--- src/rtl/alu_req_driver.sv ---
// Request driver for a fixed-latency ALU: accepts one request, holds operands on the
// ALU, captures its result after ALU_LATENCY+1 edges, checks it and hands it downstream.
module alu_req_driver #(
  parameter int unsigned ALU_LATENCY = 1
) (
  input  logic       clk,
  input  logic       reset,
  input  logic       req_valid,
  output logic       req_ready,
  input  logic [1:0] req_opcode,
  input  logic [3:0] req_a,
  input  logic [3:0] req_b,
  output logic [1:0] alu_opcode,
  output logic [3:0] alu_a,
  output logic [3:0] alu_b,
  input  logic [4:0] alu_c,
  output logic       rsp_valid,
  input  logic       rsp_ready,
  output logic [4:0] rsp_result,
  output logic [1:0] rsp_opcode,
  output logic       rsp_mismatch,
  output logic [7:0] mismatch_count,
  output logic [7:0] op_count
);

  typedef enum logic [1:0] {
    IDLE = 2'd0,
    WAIT = 2'd1,
    RESP = 2'd2
  } state_t;

  state_t     r_state;
  state_t     w_next;
  logic [2:0] r_cnt;
  logic       w_accept;
  logic       w_capture;
  logic       w_done;
  logic       w_mismatch;
  logic [4:0] w_exp;

  assign req_ready = (r_state == IDLE);
  assign w_accept  = (r_state == IDLE) && req_valid;
  assign w_capture = (r_state == WAIT) && (r_cnt == 3'd0);
  assign w_done    = (r_state == RESP) && rsp_valid && rsp_ready;
  // Case inequality so an X/Z result from the ALU is flagged rather than masked
  assign w_mismatch = (alu_c !== w_exp);

  always_comb begin
    w_exp = '0;
    unique case (alu_opcode)
      2'b00: w_exp = {alu_a[3], alu_a} + {alu_b[3], alu_b};
      2'b01: w_exp = {alu_a[3], alu_a} - {alu_b[3], alu_b};
      2'b10: w_exp = ~{alu_a[3], alu_a};
      2'b11: w_exp = {4'b0000, |alu_b};
    endcase
  end

  always_comb begin
    w_next = r_state;
    case (r_state)
      IDLE:    if (req_valid) w_next = WAIT;
      WAIT:    if (r_cnt == 3'd0) w_next = RESP;
      RESP:    if (rsp_valid && rsp_ready) w_next = IDLE;
      default: w_next = IDLE;
    endcase
  end

  always_ff @(posedge clk) begin
    if (reset) r_state <= IDLE;
    else       r_state <= w_next;
  end

  always_ff @(posedge clk) begin
    if (reset) begin
      r_cnt          <= '0;
      alu_opcode     <= '0;
      alu_a          <= '0;
      alu_b          <= '0;
      rsp_valid      <= 1'b0;
      rsp_result     <= '0;
      rsp_opcode     <= '0;
      rsp_mismatch   <= 1'b0;
      mismatch_count <= '0;
      op_count       <= '0;
    end else begin
      if (w_accept) begin
        alu_opcode <= req_opcode;
        alu_a      <= req_a;
        alu_b      <= req_b;
        r_cnt      <= 3'(ALU_LATENCY);
      end else if ((r_state == WAIT) && (r_cnt != 3'd0)) begin
        r_cnt <= r_cnt - 3'd1;
      end
      if (w_capture) begin
        rsp_valid    <= 1'b1;
        rsp_result   <= alu_c;
        rsp_opcode   <= alu_opcode;
        rsp_mismatch <= w_mismatch;
        if (w_mismatch && (mismatch_count != 8'hFF))
          mismatch_count <= mismatch_count + 8'd1;
      end
      if (w_done) begin
        rsp_valid <= 1'b0;
        op_count  <= op_count + 8'd1;
      end
    end
  end

endmodule
--- config.mk ---
export PLATFORM = ihp-sg13g2
export DESIGN_NAME = alu_req_driver
export DESIGN_NICKNAME = d
export VERILOG_FILES = /design/src/rtl/alu_req_driver.sv
export SDC_FILE = /design/constraint.sdc
export NUM_CORES = 1
export LEC_CHECK = 0
export ABC_AREA = 1
export BUFFER_PORTS_ARGS = -buffer_cell sg13g2_buf_4
export CELL_PAD_IN_SITES_DETAIL_PLACEMENT = 1
export CELL_PAD_IN_SITES_GLOBAL_PLACEMENT = 2
export CORE_ASPECT_RATIO = 1.2
export CORE_MARGIN = 25
export CORE_UTILIZATION = 34
export DETAILED_ROUTE_END_ITERATION = 12
export HOLD_SLACK_MARGIN = 0.05
export PLACE_DENSITY_LB_ADDON = 0.05
export SLEW_MARGIN = 20
export SYNTH_ARGS = -nofsm -noshare
export SYNTH_HDL_FRONTEND = slang
export SYNTH_SLANG_ARGS = --single-unit
--- constraint.sdc ---
create_clock -name clk -period 1.9 [get_ports clk]
set_input_delay 0.19 -clock clk [delete_from_list [all_inputs] [get_ports clk]]
set_output_delay 0.19 -clock clk [all_outputs]
set_load 0.1 [all_outputs]
==> results.md, run 1 <==
- Setup Viol. Count Final: 0
- Num CTS Buffers: 9
- Worst path slowest cell: dfrbpq_1
- Final Routed Wirelength: 8600 µm
- Fmax: 604 MHz
- Post-DR wirelength/cell: roughly 22 µm
- Fillers: ~800
- Hold/Removal Path Class: in2reg
- CP max stage delay: roughly 0.23 ns
- Footprint of the multi-input gates: between 1500 and 2000 µm²
- Vias in the first global route: between 2,000 and 2,500
- # DRC: 0
- Cell Chain, Critical Path: inv_2 > nand2_1 > nand2_1 > xnor2_1 > xnor2_1 > nor2_2 > nor2b_2 > xnor2_1 > nand2_2 > nand2_1 > nand2_1 > nand2_2 > nand2_2 > buf_4 > nand3_1 > a21oi_1
- Primary FF master, synth: dfrbpq_1
- Most frequent cell on the critical path: nand2_1
- Nets: 409
- Initial drt markers: 56
- Initial Utilization: 35.7%
- Total GRT Usage: under 10%
- Mapped Area: just under 4000 µm²
- CP delay by family, top: simple AND/OR/NAND/NOR gates
- Clk slew on worst S/H paths: 0.04 ns
- Ys Warns: 1
- Rel. slew slack: slightly above 90%
- Initial antenna violation count: 0
- Endpoints failing hold: 0
- Clock Skews: around 0.0086 ns
- Core footprint: around 11,000 µm²
- Gate Count Post-Synth: between 200 and 300
- VDD IR max: 0.00560 V
- Worst skew pair latency: 0.23 ns
- Register area share after synthesis: about half
- DR pass1 iterations: 4
- Required time worst endpoint: ~2 ns
- Inst Count DP: roughly 380
- Worst-Margin Slew: ~0.19 ns
- Dpl hpwl: approximately 7000 µm
- Area delta synth->final: 31.2%
- Critical path class: reg2reg
- Die ar.: approximately 25,000 µm²
- Share of cells above drive strength 1: approximately a fifth
- Max-fanout violation count: 0
- CP Max Fanout: 8
- Crit path DAT: between 1.5 and 2 ns
- WP buf/inv: 2
- Synthesized flop and latch total: 40
- H-tree depth: 3
- TAP cells: 0
- Synth cell types: 22
- PD cells: 406 nW/µm²
- # diodes: 0
- Commonest non-fill, non-tap cell in the layout: buf_4
- Cts hold-fix bufs: 0
- CTS tree: done
- Die H: 168 µm
- DRT Metal2 WL: 5210 µm
- Die W: approximately 150 µm
- Clock Sinks: 40
- Fin crit share: slightly below 90%
- Storage cell area: just under 2000 µm²
- Clock tree root driver cell: buf_4
- Crit end category: register
- Global-route wire length before repair: 13,900 µm
- Avg Cell Area, Syn: 14.1 µm²
- LEAKAGE: 360 nW
- CP Launch Type: register
- Status: complete, no violations
- Antenna Nets Post-Route: 0
- Via count: between 1,500 and 2,000
- Clock Path Buffers: 2
- Via/cell ratio: ~5
- Rows: 30
- Routed wl Metal4: 55 µm
- PortBufs: 54
- Min Clock Period, post-route: approximately 1.7 ns
- Final slew viol count: 0
- DR top layer: Metal4
- Most frequent cells in the layout: buf_4 (64), nand2_1 (48), tiehi (40)
- Non-filler cells, final: about 390
- Total grt overflow: 0
- Top-level I/O count: 55
- Max cap viols: 0
- Routability congestion estimate: a little over 0.5
- Total negative slack: 0 ns
- Pin count of the biggest net entering global routing: 9
- Metal3 routed WL: 3330 µm
- RSZ-0062 raised after global routing: false
-- metrics by stage --
step,power [mW],worst slack (ns),instance area (µm²),hold slack [ns],util (%)
floorplan,1.62,0.00332,4240,0.249,-
global placement,1.76,0.151,5050,0.299,45.4
detailed placement,1.76,0.119,5050,0.297,45.4
CTS,2.13,0.0911,5180,0.112,46.6
global route,2.22,0.0236,5200,0.0977,46.8
finish,2.11,0.245,5200,0.121,46.8
-- cell usage after synthesis (5+ instances only) --
cell	count	area (µm²)
nand2_1	48	348
dfrbpq_1	40	1960
inv_1	40	218
a21oi_1	30	272
nor2_1	25	181
o21ai_1	23	209
nand3_1	21	191
nor3_1	10	90.7
xnor2_1	9	131
buf_1	5	36.3
nand2_2	5	54.4
nor2_2	5	54.4
-- timing repair --
action	in CTS	in global routing
setup buffers	0	1
resized for setup	0	5
setup endpoints to repair	0	6
-- per-layer routing --
| metal | track usage, % | vias to the layer above |
|---|---|---|
| Metal2 | 13.8 | 858 |
| Metal5 | 0 | - |
| Metal3 | 7.15 | 4 |
| Metal1 | - | 1108 |
| Metal4 | 0 | 0 |
-- area by class of cell --
cell class              count  area share (%)
flip-flops and latches     40            37.7
tie cells                  40            5.59
clock buffers               9            2.51
inverters                  41            4.47
repair buffers             67            17.0
multi-input cells         191            32.6
-- power by group --
part | switching, mW | internal [mW] | total [mW]
clock network | 0.189 | 0.174 | 0.363
registers | 0.0275 | 1.20 | 1.23
logic | 0.352 | 0.165 | 0.517
-- state kept, by name (all words and copies together) (netlist names) --
signal and count:
alu_a 4, alu_b 4, alu_opcode 2, mismatch_count 8
op_count 8, r_cnt 3, r_state 2, rsp_mismatch 1
rsp_opcode 2, rsp_result 5, rsp_valid 1
-- worst paths after layout --
kind	cells after the start	to	startpoint	slack, ns
worst max-delay path	16	mismatch_count[5]$_SDFFE_PP0P_	alu_b[1]$_SDFFE_PP0P_	0.25
worst min-delay path	2	r_state[1]$_SDFFE_PP0P_	reset	0.12
worst max register to register	16	mismatch_count[5]$_SDFFE_PP0P_	alu_b[1]$_SDFFE_PP0P_	0.25
worst min register to register	2	mismatch_count[3]$_SDFFE_PP0P_	mismatch_count[3]$_SDFFE_PP0P_	0.31
-- logic make-up after synthesis --
group / synth area share [%]
buf+inv: 7.51
flops: 49.5
simple gates: 26.7
compound gates: 12.9
other cells: 0.183
xor+xnor: 3.30
Power figures use the tool's default switching activity.
==> run 2: changes to the inputs <==
--- a/config.mk
+++ b/config.mk
@@ -8,13 +8,14 @@
 export ABC_AREA = 1
 export BUFFER_PORTS_ARGS = -buffer_cell sg13g2_buf_4
 export CELL_PAD_IN_SITES_DETAIL_PLACEMENT = 1
-export CELL_PAD_IN_SITES_GLOBAL_PLACEMENT = 2
+export CELL_PAD_IN_SITES_GLOBAL_PLACEMENT = 1
 export CORE_ASPECT_RATIO = 1.2
 export CORE_MARGIN = 25
-export CORE_UTILIZATION = 34
+export CORE_UTILIZATION = 45
 export DETAILED_ROUTE_END_ITERATION = 12
 export HOLD_SLACK_MARGIN = 0.05
 export PLACE_DENSITY_LB_ADDON = 0.05
+export SKIP_CTS_REPAIR_TIMING = 1
 export SLEW_MARGIN = 20
 export SYNTH_ARGS = -nofsm -noshare
 export SYNTH_HDL_FRONTEND = slang
==> constraint.sdc (replaced) <==
create_clock -name clk -period 2.1 [get_ports clk]
set_input_delay 0.21 -clock clk [delete_from_list [all_inputs] [get_ports clk]]
set_output_delay 0.21 -clock clk [all_outputs]
set_load 0.1 [all_outputs]
==> results.md, run 2 (synthesized netlist as in run 1, its figures left out) <==
- CP Max Fanout: 8 (unchanged)
- Footprint of the multi-input gates: 1700 µm² (unchanged)
- Worst skew pair latency: 0.23 ns (about the same)
- Routed wl Metal4: 73 µm (+33%)
- RR Endpoint: mismatch_count[1]$_SDFFE_PP0P_
- DRT Metal2 WL: 5270 µm (+1.2%)
- Crit path DAT: 1.96 ns (+0.21 ns)
- R2R depth: 17 (+1)
- Biggest regs: mismatch_count (8), op_count (8), rsp_result (5)
- WHS Path Cells: 2 (unchanged)
- Required time worst endpoint: 2.21 ns (+0.21 ns)
- Commonest non-fill, non-tap cell in the layout: buf_4
- Vias in the first global route: 2,096 (-2.4%)
- Endpoints failing hold: 0 (unchanged)
- RSZ-0062 raised after global routing: false
- Fmax: 539 MHz (-11%)
- Global-route wire length before repair: 13,800 µm (-1.1%)
- Crit. Startpoint: alu_b[0]$_SDFFE_PP0P_
- Dpl hpwl: 7070 µm (-1.2%)
- Final Routed Wirelength: 8590 µm (about the same)
- DR top layer: Metal4
- Max-fanout violation count: 0 (unchanged)
- Clock Path Buffers: 2 (unchanged)
- LEAKAGE: 185 nW (-49%)
- Final slew viol count: 0 (unchanged)
- Via/cell ratio: 5.12 (+0.78%)
- Crit end category: register
- TAP cells: 0 (unchanged)
- Status: complete, no violations
- DR pass1 iterations: 4 (unchanged)
- Clock Sinks: 40 (unchanged)
- PortBufs: 54 (unchanged)
- Hold worst-path end: op_count[2]$_SDFFE_PP0P_
- Hold/Removal Path Class: in2reg
- Most frequent cells in the layout: buf_4 (63), nand2_1 (48), inv_1 (40), tiehi (40), dfrbpq_1 (39)
- Top-level I/O count: 55 (unchanged)
- Clock Skews: 0.00554 ns (-0.00308 ns)
- Initial antenna violation count: 0 (unchanged)
- Clk slew on worst S/H paths: 0.04 ns (about the same)
- Clock tree root driver cell: buf_4
- Reg2Reg Launch Point: alu_b[0]$_SDFFE_PP0P_
- Via count: 1,970 (unchanged)
- Antenna Nets Post-Route: 0 (unchanged)
- Rows: 26 (-13%)
- Total negative slack: 0 ns (unchanged)
- Register-to-register setup slack: 0.25 ns (about the same)
- Num CTS Buffers: 9 (unchanged)
- Routability congestion estimate: 0.505 (+0.44%)
- Critical path class: reg2reg
- CTS tree: done
- Post-DR wirelength/cell: 22.3 µm (+0.71%)
- Pin count of the biggest net entering global routing: 9 (unchanged)
- Die H: 153 µm (-9.2%)
- Fin util: 61.8% (+15 points)
- Area delta synth->final: 30.4%
- Die ar.: 20,700 µm² (-17%)
- Min Clock Period, post-route: 1.85 ns (+0.200 ns)
- # diodes: 0 (unchanged)
- CP Launch Type: register
- Total GRT Usage: 6.08% (+1.0 points)
- Core footprint: 8350 µm² (-25%)
- Metal3 routed WL: 3250 µm (-2.5%)
- PD cells: 369 nW/µm² (-9.0%)
- Initial drt markers: 118 (+110%)
- # DRC: 0 (unchanged)
- Nets: 406 (-0.73%)
- Hold_sp: reset
- Worst-Margin Slew: 0.183 ns (-0.00405 ns)
- H-tree depth: 3 (unchanged)
- Setup Viol. Count Final: 0 (unchanged)
- Total Power: 1.90 mW (-9.6%)
- Die W: 136 µm (-8.7%)
- Storage cell area: 1960 µm² (unchanged)
- Rel. slew slack: 92.7% (+0.16 points)
- Fin crit share: 88.3% (+1.2 points)
- Hold WS: 0.150 ns (+0.0293 ns)
- Fillers: 610 (-24%)
- Total grt overflow: 0 (unchanged)
- Share of cells above drive strength 1: 20.5% (-0.61 points)
- Max cap viols: 0 (unchanged)
- VDD IR max: 0.00325 V (-42%)
- Initial Utilization: 47.4% (+12 points)
[run 2: cell types whose count changed in the layout (fill, tap and decap cells not counted), sizes merged]
cell,before,now
buf,76,73
[run 2: layout make-up]
type	count	area share, %
sequential	40	38.0
clock buffer	9	2.53
timing repair buffer	64	16.6
tie	40	5.62
multi-input combinational	191	32.9
inverter	41	4.43
[run 2: layer usage]
| layer | vias to the layer above | global-route usage (%) |
|---|---|---|
| Metal5 | - | 0 |
| Metal4 | 0 | 0 |
| Metal2 | 854 | 17.0 |
| Metal1 | 1106 | - |
| Metal3 | 10 | 8.15 |
[run 2: per-stage QoR]
step	instance area, µm²	worst slack (ns)	cells
floorplan	4240	0.203	319
global route	5160	0.0305	385
global placement	5030	0.276	376
finish	5160	0.246	385
CTS	5160	0.192	385
detailed placement	5030	0.246	376
[run 2: worst max-delay path, stage by stage, from the launching register on]
cell,delay [ns]
dfrbpq_1,0.24
inv_1,0.12
nand2_1,0.06
nand2_1,0.06
xnor2_1,0.14
xnor2_1,0.20
nor2_2,0.10
nor2b_2,0.06
xnor2_1,0.11
nand2_2,0.07
nand3_1,0.05
nand2_2,0.06
nand2_2,0.06
buf_1,0.16
nand2_1,0.09
nand2_1,0.05
nand2_1,0.05
nor2b_1,0.05
[run 2: worst max path at each step]
stage	to	slack, ns	cells past startpoint
final	mismatch_count[1]$_SDFFE_PP0P_	0.25	17
after global routing	mismatch_count[1]$_SDFFE_PP0P_	0.03	17
after CTS	mismatch_count[1]$_SDFFE_PP0P_	0.19	17
after detailed placement	mismatch_count[1]$_SDFFE_PP0P_	0.25	17
after global placement	mismatch_count[1]$_SDFFE_PP0P_	0.28	17
after floorplan	mismatch_count[6]$_SDFFE_PP0P_	0.20	17
[run 2: power by group]
group | internal [mW] | total (mW) | switching, mW
Combinational | 0.145 | 0.461 | 0.316
Sequential | 1.09 | 1.11 | 0.0276
Clock | 0.157 | 0.330 | 0.173
Total | 1.39 | 1.90 | 0.517
==> run 3: changes to the inputs <==
--- a/config.mk
+++ b/config.mk
@@ -14,7 +14,8 @@
 export CORE_UTILIZATION = 45
 export DETAILED_ROUTE_END_ITERATION = 12
 export HOLD_SLACK_MARGIN = 0.05
-export PLACE_DENSITY_LB_ADDON = 0.05
+export PLACE_DENSITY = 0.83
+export RECOVER_POWER = 50
 export SKIP_CTS_REPAIR_TIMING = 1
 export SLEW_MARGIN = 20
 export SYNTH_ARGS = -nofsm -noshare
==> results.md, run 3 (synthesized netlist as in run 1, its figures left out) <==
- RR Endpoint: mismatch_count[6]$_SDFFE_PP0P_
- CTS tree: done
- Reg2Reg Launch Point: alu_b[0]$_SDFFE_PP0P_
- Hold_sp: reset
- Max-fanout violation count: 0 (unchanged)
- CP Max Fanout: 8 (unchanged)
- Clock Skews: 0.00440 ns (-0.00114 ns)
- Die W: 136 µm (unchanged)
- Routability congestion estimate: 0.529 (+4.8%)
- Required time worst endpoint: 2.22 ns (about the same)
- Clock Sinks: 40 (unchanged)
- Min Clock Period, post-route: 1.80 ns (-0.0573 ns)
- P_int: 1.36 mW (-1.7%)
- Num CTS Buffers: 9 (unchanged)
- Fillers: 627 (+2.8%)
- RSZ-0062 raised after global routing: false
- Global-route wire length before repair: 14,100 µm (+2.5%)
- Sequential group share of total power: 59.2% (+0.7 points)
- Total negative slack: 0 ns (unchanged)
- Total grt overflow: 0 (unchanged)
- Register-to-register setup slack: 0.30 ns (+0.06 ns)
- Switching power total: 0.513 mW (-0.67%)
- Most frequent cell on the critical path: nand2_1
- CP delay by family, top: simple AND/OR/NAND/NOR gates
- Fmax: 556 MHz (+3.2%)
- Initial Utilization: 47.4% (unchanged)
- Via/cell ratio: 5.10 (-0.36%)
- Switch share: 27.3% (+0.21 points)
- TAP cells: 0 (unchanged)
- Rows: 26 (unchanged)
- Rel. slew slack: 82.3% (-10 points)
- Share of cells above drive strength 1: 12.2% (-8.3 points)
- Die H: 153 µm (unchanged)
- Storage cell area: 1960 µm² (unchanged)
- Nets: 407 (+0.25%)
- Footprint of the multi-input gates: 1700 µm² (unchanged)
- Max cap viols: 0 (unchanged)
- CP Launch Type: register
- Clock Power Share: 17.4% (about the same)
- Dpl hpwl: 7280 µm (+2.9%)
- Cell Chain, Critical Path: inv_1 > nand2_1 > nand2_1 > xnor2_1 > xnor2_1 > nor2_2 > nor2b_2 > xnor2_1 > nand2_2 > nand2_1 > nand2_1 > nand2_2 > nand2_2 > buf_1 > nand2_1 > nand2_1 > nor2b_2
- Crit end category: register
- # DRC: 0 (unchanged)
- Comb power frac: 23.4% (-0.8 points)
- Die ar.: 20,700 µm² (unchanged)
- WHS Path Cells: 2 (unchanged)
- Pin count of the biggest net entering global routing: 9 (unchanged)
- PD cells: 381 nW/µm² (+3.2%)
- CP max stage delay: 0.23 ns (about the same)
- LEAKAGE: 193 nW (+4.6%)
- Final Routed Wirelength: 8750 µm (+1.8%)
- Core footprint: 8350 µm² (unchanged)
- WP buf/inv: 2 (unchanged)
- R2R depth: 17 (unchanged)
- Fin crit share: 85.6% (-2.7 points)
- Crit path DAT: 1.92 ns (-0.04 ns)
- Initial antenna violation count: 0 (unchanged)
- Antenna Nets Post-Route: 0 (unchanged)
- Biggest regs: mismatch_count (8), op_count (8), rsp_result (5)
- Via count: 1,968 (-0.10%)
- Status: complete, no violations
- Initial drt markers: 103 (-13%)
- Total Power: 1.88 mW (-1.4%)
- # diodes: 0 (unchanged)
- VDD IR max: 0.00323 V (-0.44%)
- Most frequent cells in the layout: nand2_1 (48), buf_1 (44), tiehi (40)
- Commonest non-fill, non-tap cell in the layout: nand2_1
- Worst-Margin Slew: 0.443 ns (+0.260 ns)
- Top-level I/O count: 55 (unchanged)
- Total GRT Usage: 6.24% (+0.16 points)
- Worst skew pair latency: 0.23 ns (about the same)
- Clk slew on worst S/H paths: 0.04 ns (about the same)
- Post-DR wirelength/cell: 22.7 µm (+1.6%)
- DR pass1 iterations: 5 (+1)
- Critical Path Stages: 17 (unchanged)
- Critical path class: reg2reg
- Area delta synth->final: 24.6%
- Final slew viol count: 0 (unchanged)
- H-tree depth: 3 (unchanged)
- Setup Viol. Count Final: 0 (unchanged)
- Worst path slowest cell: dfrbpq_1
- Clock tree root driver cell: buf_4
- Endpoints failing hold: 0 (unchanged)
- Vias in the first global route: 2,148 (+2.5%)
- Hold worst-path end: op_count[6]$_SDFFE_PP0P_
- Hold/Removal Path Class: in2reg
- Clock Path Buffers: 2 (unchanged)
- PortBufs: 54 (unchanged)
run 3: metal layers:
| metal | up-vias | GRT usage [%] | wire length [µm] |
|---|---|---|---|
| Metal1 | 1104 | - | - |
| Metal2 | 847 | 17.7 | 5340 |
| Metal3 | 17 | 8.15 | 3320 |
| Metal4 | 0 | 0 | 86 |
| Metal5 | - | 0 | 0 |
run 3: cell type report:
class,count,area share (%)
Sequential cell,40,39.8
Clock buffer,9,2.65
Multi-Input combinational cell,191,34.4
Tie cell,40,5.88
Inverter,41,4.67
Timing Repair Buffer,65,12.7
run 3: power groups by stage:
stage | sequential [mW] | combinational [mW] | clock (mW)
floorplan | 1.25 | 0.211 | 0
global placement | 1.13 | 0.458 | 0
detailed placement | 1.13 | 0.464 | 0
CTS | 1.11 | 0.467 | 0.340
global route | 1.12 | 0.479 | 0.376
finish | 1.11 | 0.439 | 0.327
run 3: how the worst max path moves through the flow:
stage                          startpoint                              to  slack [ns]
6_report            alu_b[0]$_SDFFE_PP0P_  mismatch_count[6]$_SDFFE_PP0P_        0.30
5_1_grt             alu_b[1]$_SDFFE_PP0P_  mismatch_count[6]$_SDFFE_PP0P_        0.05
4_1_cts        alu_opcode[1]$_SDFFE_PP0P_  mismatch_count[6]$_SDFFE_PP0P_        0.20
3_5_place_dp   alu_opcode[1]$_SDFFE_PP0P_  mismatch_count[6]$_SDFFE_PP0P_        0.23
3_3_place_gp   alu_opcode[1]$_SDFFE_PP0P_  mismatch_count[6]$_SDFFE_PP0P_        0.30
2_1_floorplan  alu_opcode[1]$_SDFFE_PP0P_  mismatch_count[6]$_SDFFE_PP0P_        0.20
run 3: stage by stage:
stage | utilization, % | hold WS (ns) | worst slack, ns | area, µm² | std cells
finish | 59.1 | 0.146 | 0.303 | 4930 | 386
global placement | 60.3 | 0.299 | 0.304 | 5040 | 377
CTS | 61.9 | 0.139 | 0.203 | 5170 | 386
global route | 59.1 | 0.119 | 0.0519 | 4930 | 386
detailed placement | 60.3 | 0.310 | 0.225 | 5040 | 377
floorplan | - | 0.269 | 0.203 | 4240 | 319
run 3: worst reg2reg max path, delay by kind of cell, from the launching register on:
family | cells | stage delay [ns]
xor gates and xnor gates | 3 | 0.42
buffers and inverters | 2 | 0.26
DFF | 1 | 0.23
and+or+nand+nor | 12 | 0.77
